`src/rtl/wb_stage.sv`:
```
// wb_stage: MIPS writeback stage; drives the register-file write port (Wen/Wadr/Wdata)
// with non-load results after one cycle and aligned load data after the memory returns it.
module wb_stage #(
  parameter int TIMEOUT = 16,
  parameter int CNT_W = 16
) (
  input  logic             CLK,
  input  logic             RST,
  input  logic             in_valid,
  output logic             in_ready,
  input  logic [31:0]      Ins,
  input  logic [31:0]      Result,
  input  logic [31:0]      PC4,
  input  logic             mem_rvalid,
  input  logic [31:0]      mem_rdata,
  output logic             Wen,
  output logic [4:0]       Wadr,
  output logic [31:0]      Wdata,
  output logic             err,
  output logic [CNT_W-1:0] retired
);
  typedef enum logic {IDLE, LOAD_WAIT} state_t;
  localparam int CW = $clog2(TIMEOUT + 1);
  state_t           r_state, w_next;
  logic             r_wen, r_err;
  logic [4:0]       r_wadr, r_rt;
  logic [31:0]      r_wdata;
  logic [CNT_W-1:0] r_retired;
  logic [CW-1:0]    r_cnt;
  logic [2:0]       r_op;
  logic [1:0]       r_off;
  logic [5:0]       w_op, w_funct;
  logic [4:0]       w_dst;
  logic [31:0]      w_data, w_ldata;
  logic [7:0]       w_byte;
  logic [15:0]      w_half;
  logic             w_accept, w_is_load, w_wr, w_mis, w_timeout, w_unused;
  assign w_op      = Ins[31:26];
  assign w_funct   = Ins[5:0];
  assign w_unused  = ^{Ins[25:21], Ins[10:6]};
  assign w_accept  = in_valid && in_ready;
  assign w_is_load = w_op inside {6'h20, 6'h21, 6'h23, 6'h24, 6'h25};
  assign w_wr      = w_op == 6'h03 || (w_op == 6'h00 && w_funct != 6'h08) || w_op[5:3] == 3'b001 || w_is_load;
  assign w_dst     = w_op == 6'h03 ? 5'd31 : w_op == 6'h00 ? Ins[15:11] : Ins[20:16];
  assign w_data    = (w_op == 6'h03 || (w_op == 6'h00 && w_funct == 6'h09)) ? PC4 : Result;
  assign w_mis     = ((w_op == 6'h21 || w_op == 6'h25) && Result[0]) || (w_op == 6'h23 && |Result[1:0]);
  assign w_timeout = r_cnt == CW'(TIMEOUT - 1);
  // r_op keeps only op[2:0]: bit 2 selects zero-extension, 2'b11 in [1:0] is LW, bit 0 is halfword
  assign w_byte    = mem_rdata[{r_off, 3'b000} +: 8];
  assign w_half    = r_off[1] ? mem_rdata[31:16] : mem_rdata[15:0];
  assign w_ldata   = r_op[1:0] == 2'b11 ? mem_rdata :
                     r_op[0] ? {{16{w_half[15] & ~r_op[2]}}, w_half} :
                               {{24{w_byte[7] & ~r_op[2]}}, w_byte};
  always_ff @(posedge CLK)
    r_state <= RST ? IDLE : w_next;
  always_comb begin
    w_next = r_state;
    if (r_state == IDLE)
      w_next = (w_accept && w_is_load && !w_mis) ? LOAD_WAIT : IDLE;
    else
      w_next = (mem_rvalid || w_timeout) ? IDLE : LOAD_WAIT;
  end
  always_comb in_ready = r_state == IDLE && !RST;
  always_ff @(posedge CLK) begin
    if (RST) begin
      r_wen     <= 1'b0;
      r_wadr    <= '0;
      r_wdata   <= '0;
      r_err     <= 1'b0;
      r_retired <= '0;
      r_cnt     <= '0;
      r_rt      <= '0;
      r_op      <= '0;
      r_off     <= '0;
    end else begin
      r_wen <= 1'b0;
      if (w_accept && w_is_load && !w_mis) begin
        r_rt  <= Ins[20:16];
        r_op  <= w_op[2:0];
        r_off <= Result[1:0];
        r_cnt <= '0;
      end else if (w_accept) begin
        r_wen     <= w_wr && !w_mis && |w_dst;
        r_wadr    <= w_dst;
        r_wdata   <= w_data;
        r_retired <= r_retired + 1'b1;
        if (w_mis) r_err <= 1'b1;
      end else if (r_state == LOAD_WAIT) begin
        if (mem_rvalid) begin
          r_wen     <= |r_rt;
          r_wadr    <= r_rt;
          r_wdata   <= w_ldata;
          r_retired <= r_retired + 1'b1;
        end else if (w_timeout) begin
          r_err     <= 1'b1;
          r_retired <= r_retired + 1'b1;
        end else
          r_cnt <= r_cnt + 1'b1;
      end
    end
  end
  assign Wen     = r_wen;
  assign Wadr    = r_wadr;
  assign Wdata   = r_wdata;
  assign err     = r_err;
  assign retired = r_retired;
endmodule
```
`config.mk`:
```
export PLATFORM = asap7
export DESIGN_NAME = wb_stage
export DESIGN_NICKNAME = d
export VERILOG_FILES = /design/src/rtl/wb_stage.sv
export SDC_FILE = /design/constraint.sdc
export NUM_CORES = 1
export LEC_CHECK = 0
export CAP_MARGIN = 20
export CORE_UTILIZATION = 50
export CORNER = BC
export CTS_CLUSTER_SIZE = 30
export DETAILED_ROUTE_END_ITERATION = 8
export DONT_BUFFER_PORTS = 1
export PLACE_DENSITY = 0.7
export SLEW_MARGIN = 20
export SYNTH_ARGS = -nofsm -noshare
export SYNTH_HDL_FRONTEND = slang
export SYNTH_SLANG_ARGS = --single-unit
export TNS_END_PERCENT = 50
```
`constraint.sdc`:
```
# times in ps, capacitances in fF
create_clock -name CLK -period 220 [get_ports CLK]
set_clock_uncertainty 20 [all_clocks]
set_input_delay 44 -clock CLK [delete_from_list [all_inputs] [get_ports CLK]]
set_output_delay 44 -clock CLK [all_outputs]
set_load 5 [all_outputs]
```
==> metrics.yaml, run 1 <==
grt_overflow: 0
worstSetupEndpoint: "Wdata[18]$_SDFFE_PP0P_"
viasPerCell: 7.863
clkTransAtPathRegs_ps: 17
status: "finished, final reports clean"
fin_ws_ps: 1.338
grt_use_total_pct: 12.13
synth.top_cells.by_count: "95 x AO21x1, 78 x INVx1, 71 x DFFHQNx1"
initial_core_util_pct: 51.28
critPathLaunchType: "register"
r2r-start: "r_off[1]$_SDFFE_PP0P_"
critical_path.slowest_cell: "DFFHQNx1"
slowest_delay_ps: 47
min_period_ps: 218.7
htree_levels: 3
ios: 188
seqPwrFrac_pct: 43.2
yosysSeqAreaShare_pct: 29.54
max_freq_mhz: 4573
clk_latency_ps: 48
antennaDiodeCount: 0
pre_cts_slack_ps: -20.80
core_um2: 136.7
fill_cells: 723
end_kind: "register"
io_buffers: 0
synth_warnings: 1
peakVddDrop_v: 0.006062
drt_wl_total_mm: 1.929
drv_cap: 0
critPathMaxFanout: 16
path_cells: "AND2x2 -> AO21x1 -> OR3x1 -> AO32x1 -> BUFx6f -> AO21x1 -> AO32x1"
cts_root_buf: "BUFx4"
final.period_utilization_pct: 99.39
synthFlopType: "DFFHQNx1"
wire_per_inst_um: 2.402
switchingPower_uw: 322.3
synth.distinct_cells: 33
maxSlewViolCount: 0
path_buf_inv: 1
comb_power_share_pct: 21.7
internal_power_uw: 893.4
path_class: "reg2reg"
syn_nets: 744
finalSetupViolCount: 0
grt_max_degree: 43
placementRows: 43
numCtsBuffers: 9
drtPass1Iterations: 4
final.hold.worst_slack_ps: 3.737
path_delay_family: "compound AO/OA/AOI/OAI gates"
max-slew-margin-rel_pct: 52.77
clock_sinks: 71
leakagePower_uw: 0.05587
synth.area.top_cells: "DFFHQNx1 30%, AO21x1 12%, OA21x2 6.3%"
hold_class: "in2reg"
ant_nets: 0
post-route-util_pct: 60.50
drc: 0
p_per_area_mw_per_mm2: 14700
synth_top_cell_by_area: "DFFHQNx1"
drive_gt1_share_pct: 39.05
hold_viol_final: 0
syn_inst: 612
r2r.worst_path.cells: 7
grt_setup_unrepaired: "yes"
drtIter0Drc: 154
grt_pass1_wl_mm: 2.963
place.gp.congestion: 0.5947
synth_seq_cells: 71
placed_cell_area_um2: 76.01
cts_tree: "built"
regToRegSetupSlack_ps: 1
avgSynthCellArea_um2: 0.1145
dp_hpwl_mm: 1.477
arrival_ps: 244
async_flop_share_pct: 0
r2r-end: "Wdata[18]$_SDFFE_PP0P_"
stdcell_area_um2: 82.68
final_nets: 844
die_w_um: 13.84
die_height_um: 13.84
synth.cell_area_um2: 70.09
synth_top_area_share_pct: 29.54
cp.required_ps: 245
via_count: 6314
clockPowerShare_pct: 35.1
area_growth_pct: 17.97
yosysMostFrequentCell: "AO21x1"
worst_pin_slew_ps: 151.1
critical_path_depth: 7
grt_pass1_vias: 5946
clock_path_buffers: 2
switching_share_pct: 26.51
startpoint: "r_off[1]$_SDFFE_PP0P_"
die_area_um2: 191.5
## placed cells by master (no fill, tap or decap), types with 9 or more instances in the layout
cell type  netlist  final
AO21x1          95     94
BUFx4            0      9
OR2x2           12     12
AOI21x1         13     13
BUFx3            7     58
OA21x2          43     43
DFFHQNx1        71     71
OA211x2         33     33
NAND2x1         24     24
AND3x1          16     16
AND2x2          30     28
BUFx6f           6     13
OR3x1           31     30
OR4x1           14     14
INVx1           78     78
OAI21x1         20     20
NOR2x1          26     26
AO32x1          24     24
BUFx2           30     63
## final cells by class
type | instances | area, um2 | area share [%]
clock buffers | 16 | 2.202 | 2.663
flip-flops and latches | 71 | 20.70 | 25.04
multi-input cells | 418 | 42.31 | 51.17
repair buffers | 132 | 11.42 | 13.81
inverters | 80 | 3.543 | 4.285
well taps | 86 | 2.508 | 3.033
## sequential cells by signal, indices dropped and copies added (netlist names), 2 cells and up
name	cells
Wdata	32
retired	16
Wadr	5
r_cnt	5
r_rt	5
r_op	3
r_off	2
## worst min path at each step
| stage | depth (start not counted) | end | slack, ps | start |
|---|---|---|---|---|
| 4_1_cts | 3 | Wdata[7]$_SDFFE_PP0P_ | 0.5 | Result[7] |
| 3_3_place_gp | 1 | err$_SDFFE_PP0P_ | 16 | err$_SDFFE_PP0P_ |
| 2_1_floorplan | 1 | err$_SDFFE_PP0P_ | 15 | err$_SDFFE_PP0P_ |
| 6_report | 4 | Wdata[1]$_SDFFE_PP0P_ | 4 | mem_rdata[1] |
| 5_1_grt | 4 | Wdata[1]$_SDFFE_PP0P_ | 0.4 | mem_rdata[1] |
| 3_5_place_dp | 1 | err$_SDFFE_PP0P_ | 17 | err$_SDFFE_PP0P_ |
## worst min-delay path: stages
cell	delay, ps
AOI21x1	6
OAI21x1	5
AND4x1	11
OA21x2	15
## metal layers
metal  share of wire [%]  vias to the layer above  track usage (%)  wire length, um
M2                    36                     3285            26.00              685
M6                     0                        0                0                0
M5                   8.3                        0            6.776              160
M4                    13                      131            4.989              248
M3                    43                      523            22.16              835
M7                     0                        -                0                0
M1                     -                     2375                -                -
## cell families (layout without fill, tap and decap cells)
logic type / count (synthesis) / after routing / synth area share [%]
xor+xnor: 3 / 3 / 0.6865
flops: 71 / 71 / 29.54
buf+inv: 123 / 228 / 10.30
simple gates: 174 / 174 / 23.22
compound gates: 241 / 241 / 36.26
## metrics by stage
step                instances  setup TNS (ps)  total power (uW)
CTS                       802               0              1218
global route              803         -0.4265              1246
finish                    803               0              1216
global placement          726          -500.6             771.0
detailed placement        726          -540.2             773.7
floorplan                 612          -571.1             748.3
## timing repair
action | 4_1_cts | 5_1_grt
hold endpoints to repair | 48 | 1
endpoints found under the setup margin | 0 | 26
gates resized for setup | 0 | 2
hold buffers | 60 | 1
setup buffers | 0 | 0
## power by group through the flow
stage / clock (uW) / sequential [uW] / combinational [uW]
final: 427 / 525 / 264
after CTS: 431 / 525 / 262
after floorplan: 0 / 542 / 207
after detailed placement: 0 / 542 / 231
after global routing: 447 / 525 / 274
after global placement: 0 / 542 / 229
No activity file was read; power rests on OpenSTA's default activity.
==> run 2: changes to the inputs <==
--- a/config.mk
+++ b/config.mk
@@ -6,12 +6,11 @@
 export NUM_CORES = 1
 export LEC_CHECK = 0
 export CAP_MARGIN = 20
-export CORE_UTILIZATION = 50
+export CORE_UTILIZATION = 44
 export CORNER = BC
 export CTS_CLUSTER_SIZE = 30
 export DETAILED_ROUTE_END_ITERATION = 8
 export DONT_BUFFER_PORTS = 1
-export PLACE_DENSITY = 0.7
 export SLEW_MARGIN = 20
 export SYNTH_ARGS = -nofsm -noshare
 export SYNTH_HDL_FRONTEND = slang
==> run 2 against run 1 <==
  * Via count fell by 1.4%
  * Total power is 8.4% higher
  * Non-clock buffer count shrank 1
  * Wire length rose by 0.88%
  * Die area up 12%
  * Largest cell class unchanged
  * Core utilization is 7.1 points lower
==> metrics.yaml, run 2 (synthesized netlist as in run 1, its figures left out) <==
critPathLaunchType: "register"
hold_viol_final: 0
fin_ws_ps: 3.333
drtIter0Drc: 173
final.period_utilization_pct: 98.49
grt_overflow: 0
end_kind: "register"
arrival_ps: 238
die_w_um: 14.62
via_count: 6224
ios: 188
critical_path.slowest_cell: "OR5x1"
numCtsBuffers: 9
grt_pass1_wl_mm: 2.925
clkTransAtPathRegs_ps: 20
status: "finished, final reports clean"
placed_cell_area_um2: 75.83
path_cells: "OR5x1 -> OR4x1 -> INVx1 -> OA211x2 -> XNOR2x2 -> AND2x2"
dp_hpwl_mm: 1.516
peakVddDrop_v: 0.005361
finalSetupViolCount: 0
antennaDiodeCount: 0
cts_tree: "built"
grt_use_total_pct: 10.93
largest_register_ffs: 32
viasPerCell: 7.703
io_buffers: 0
slowest_delay_ps: 43
cp.required_ps: 241
critPathMaxFanout: 4
drtPass1Iterations: 6
clock_sinks: 71
hold_class: "in2reg"
clk_latency_ps: 48
grt_max_degree: 43
final.hold.worst_slack_ps: 2.586
grt_setup_unrepaired: "yes"
max_freq_mhz: 4615
core_um2: 156.3
pre_cts_slack_ps: -20.00
ant_nets: 0
initial_core_util_pct: 44.85
p_per_area_mw_per_mm2: 15790
die_height_um: 14.62
grt_most_used_layer: "M2"
leakagePower_uw: 0.05658
grt_util_m4_pct: 4.895
clock_path_buffers: 2
final_nets: 843
max-slew-margin-rel_pct: 52.11
place.gp.congestion: 0.5782
placementRows: 46
path_class: "reg2reg"
min_period_ps: 216.7
power.total_uw: 1318
area_growth_pct: 19.14
wire_per_inst_um: 2.408
drc: 0
grt_pass1_vias: 5866
final_common_cell: "AO21x1"
worst_pin_slew_ps: 153.3
final_cell_mix: "95 x AO21x1, 78 x INVx1, 70 x DFFHQNx1, 62 x BUFx2, 55 x BUFx3"
cts_root_buf: "BUFx4"
grt.m3_usage_pct: 20.30
drv_cap: 0
htree_levels: 3
drt_wl_total_mm: 1.946
stdcell_area_um2: 83.50
maxSlewViolCount: 0
use_m2_pct: 23.58
tns_ps: 0
drive_gt1_share_pct: 39.25
die_area_um2: 213.7
-- run 2: power by group --
part / leakage [uW] / total [uW] / internal, uW / switching (uW)
Combinational: 0.0424 / 266 / 129 / 137
Clock: 0.00255 / 528 / 327 / 201
Sequential: 0.0117 / 524 / 512 / 11.2
Total: 0.0566 / 1320 / 969 / 349
-- run 2: metal layers --
layer  wire, um  vias to the layer above
M7            0                        -
M6            0                        0
M5          140                        2
M4          219                      122
M3          868                      421
M2          717                     3306
M1            -                     2373
-- run 2: path summary, 6_finish.rpt --
kind                                start                      end  slack (ps)  cells past startpoint
setup / recovery  retired[4]$_SDFFE_PP0P_  retired[9]$_SDFFE_PP0P_           3                      6
hold / removal               mem_rdata[1]    Wdata[1]$_SDFFE_PP0P_           3                      4
setup reg to reg  retired[4]$_SDFFE_PP0P_  retired[9]$_SDFFE_PP0P_           3                      6
hold reg to reg          err$_SDFFE_PP0P_         err$_SDFFE_PP0P_          16                      1
-- run 2: metrics by stage --
step	util, %	std cells
after floorplan	-	612
after global placement	48.53	728
after detailed placement	48.53	728
after CTS	53.20	805
after global routing	53.43	808
final	53.43	808
-- run 2: timing repair --
action | 4_1_cts | 5_1_grt
setup buffers | 0 | 2
endpoints found under the hold margin | 48 | 1
hold buffers | 61 | 1
pin swaps | 0 | 2
resized for setup | 1 | 5
endpoints found under the setup margin | 1 | 39
-- run 2: final cells by class --
type	count	area (um2)
tap	92	2.683
clock buffer	14	2.581
inverter	80	3.543
fill	873	72.77
sequential	71	20.72
timing repair buffer	131	11.37
multi-input combinational	418	42.38
clock inverter	2	0.2187
-- run 2: worst max-delay path, delay by kind of cell, from the launching register on --
family,cells,cell delay [ps]
compound gates,1,25
buf+inv,1,8
xor+xnor,1,22
simple gates,3,92
flops,1,40
==> run 3: changes to the inputs <==
--- a/config.mk
+++ b/config.mk
@@ -11,6 +11,7 @@
 export CTS_CLUSTER_SIZE = 30
 export DETAILED_ROUTE_END_ITERATION = 8
 export DONT_BUFFER_PORTS = 1
+export SETUP_SLACK_MARGIN = 15.0
 export SLEW_MARGIN = 20
 export SYNTH_ARGS = -nofsm -noshare
 export SYNTH_HDL_FRONTEND = slang
==> constraint.sdc (replaced) <==
# times in ps, capacitances in fF
create_clock -name CLK -period 180 [get_ports CLK]
set_clock_uncertainty 20 [all_clocks]
set_input_delay 36 -clock CLK [delete_from_list [all_inputs] [get_ports CLK]]
set_output_delay 36 -clock CLK [all_outputs]
set_load 5 [all_outputs]
==> run 3 against run 2 <==
  * The run now ends with setup timing unresolved
  * Sequential share of layout area shrank 3.5 points
  * Non-clock buffer count grew 142
  * Critical path depth grew 1
  * Core utilization grew 8.8 points
  * Critical path type unchanged
  * Critical endpoint is now retired[11]$_SDFFE_PP0P_
  * Largest cell class unchanged
  * Largest power group is now registers
==> metrics.yaml, run 3 (synthesized netlist as in run 1, its figures left out) <==
initial_core_util_pct: 44.85
drive_gt1_share_pct: 56.41
critPathMaxFanout: 3
antennaDiodeCount: 0
placementRows: 46
max-slew-margin-rel_pct: 53.82
cts_root_buf: "BUFx4"
grt_use_total_pct: 12.02
violations: "setup timing"
final_common_cell: "BUFx2"
via_count: 6938
clock_path_buffers: 2
drt_wl_total_mm: 2.169
clkTransAtPathRegs_ps: 19
drtPass1Iterations: 4
leakagePower_uw: 0.07164
place.gp.congestion: 0.5757
wire_per_inst_um: 2.283
path_class: "reg2reg"
critPathLaunchType: "register"
p_per_area_mw_per_mm2: 15830
core_um2: 156.3
cts_tree: "built"
peakVddDrop_v: 0.005654
grt_overflow: 0
status: "complete, but fails checks"
die_area_um2: 213.7
numCtsBuffers: 9
critical_path.slowest_cell: "DFFHQNx1"
max_freq_mhz: 4593
arrival_ps: 238
ant_nets: 0
fin_ws_ps: -37.70
final.period_utilization_pct: 120.9
maxSlewViolCount: 0
ios: 188
stdcell_area_um2: 97.25
io_buffers: 0
clock_sinks: 71
area_growth_pct: 38.76
finalSetupViolCount: 75
hold_class: "in2reg"
htree_levels: 3
min_period_ps: 217.7
grt_setup_unrepaired: "yes"
end_kind: "register"
grt_pass1_vias: 6655
hold_viol_final: 0
largest_register_ffs: 32
die_height_um: 14.62
drc: 0
die_w_um: 14.62
drv_cap: 0
worst_pin_slew_ps: 147.8
placed_cell_area_um2: 79.29
path_cells: "OR5x1 -> OR4x1 -> INVx1 -> OA211x2 -> BUFx3 -> AO21x1 -> AND3x1"
slowest_delay_ps: 40
power.total_uw: 1539
clk_latency_ps: 48
final_cell_mix: "148 x BUFx2, 94 x AO21x1, 90 x BUFx3, 69 x DFFHQNx1"
final_nets: 985
fill_cells: 846
drtIter0Drc: 172
cp.required_ps: 200
grt_pass1_wl_mm: 3.229
dp_hpwl_mm: 1.554
grt_max_degree: 43
viasPerCell: 7.303
-- run 3: final cells by class --
cell class	count	area, um2	area share [%]
multi-input cells	418	43.03	44.24
flip-flops and latches	71	20.73	21.32
well taps	92	2.683	2.759
clock buffers	13	1.735	1.784
clock inverters	3	0.2624	0.2699
inverters	80	4.695	4.828
repair buffers	273	24.12	24.80
-- run 3: worst paths after layout --
path              cells past startpoint  slack, ps                        to                     from
setup / recovery                      7        -38  retired[11]$_SDFFE_PP0P_  retired[0]$_SDFFE_PP0P_
hold / removal                        3          3    Wdata[14]$_SDFFE_PP0P_               Result[14]
setup reg to reg                      7        -38  retired[11]$_SDFFE_PP0P_  retired[0]$_SDFFE_PP0P_
hold reg to reg                       1         20          err$_SDFFE_PP0P_         err$_SDFFE_PP0P_
-- run 3: repair_timing --
item                                    in CTS  in global routing
resized for setup                           85                 46
endpoints found under the setup margin     117                124
hold buffers                               140                  6
endpoints found under the hold margin       54                  6
setup buffers                               13                  7
pin swaps                                   45                 46
gates cloned                                 2                  1
-- run 3: critical path, delay by kind of cell, from the launching register on --
kind	cells	cell delay [ps]
DFF	1	40
and+or+nand+nor	3	92
buffers and inverters	2	22
AOI/OAI and AO/OA	2	36
-- run 3: per-layer routing --
layer / part of all wire [%] / routed length (um) / up-vias / track usage, %
M1: - / - / 2657 / -
M2: 35 / 749 / 3584 / 25.97
M3: 45 / 967 / 578 / 22.77
M4: 14 / 295 / 117 / 4.653
M5: 7.2 / 157 / 2 / 5.605
M6: 0 / 0 / 0 / 0
M7: 0 / 0 / - / 0
-- run 3: through the flow --
| step | hold WS (ps) | setup WS (ps) | utilization (%) | cells | setup TNS (ps) |
|---|---|---|---|---|---|
| 2_1_floorplan | 15.34 | -49.09 | - | 612 | -2718 |
| 3_3_place_gp | 15.24 | -47.50 | 50.74 | 765 | -2791 |
| 3_5_place_dp | 15.69 | -49.51 | 50.74 | 765 | -2872 |
| 4_1_cts | 0.3441 | -36.68 | 60.60 | 936 | -1859 |
| 5_1_grt | 0.08455 | -40.16 | 62.23 | 950 | -2157 |
| 6_report | 3.378 | -37.70 | 62.23 | 950 | -1840 |
-- run 3: power by group --
| group | internal (uW) | switching, uW | leakage (uW) |
|---|---|---|---|
| sequential | 627 | 18.6 | 0.0117 |
| clock | 255 | 237 | 0.00165 |
| combinational | 214 | 188 | 0.0583 |
| total | 1100 | 444 | 0.0716 |
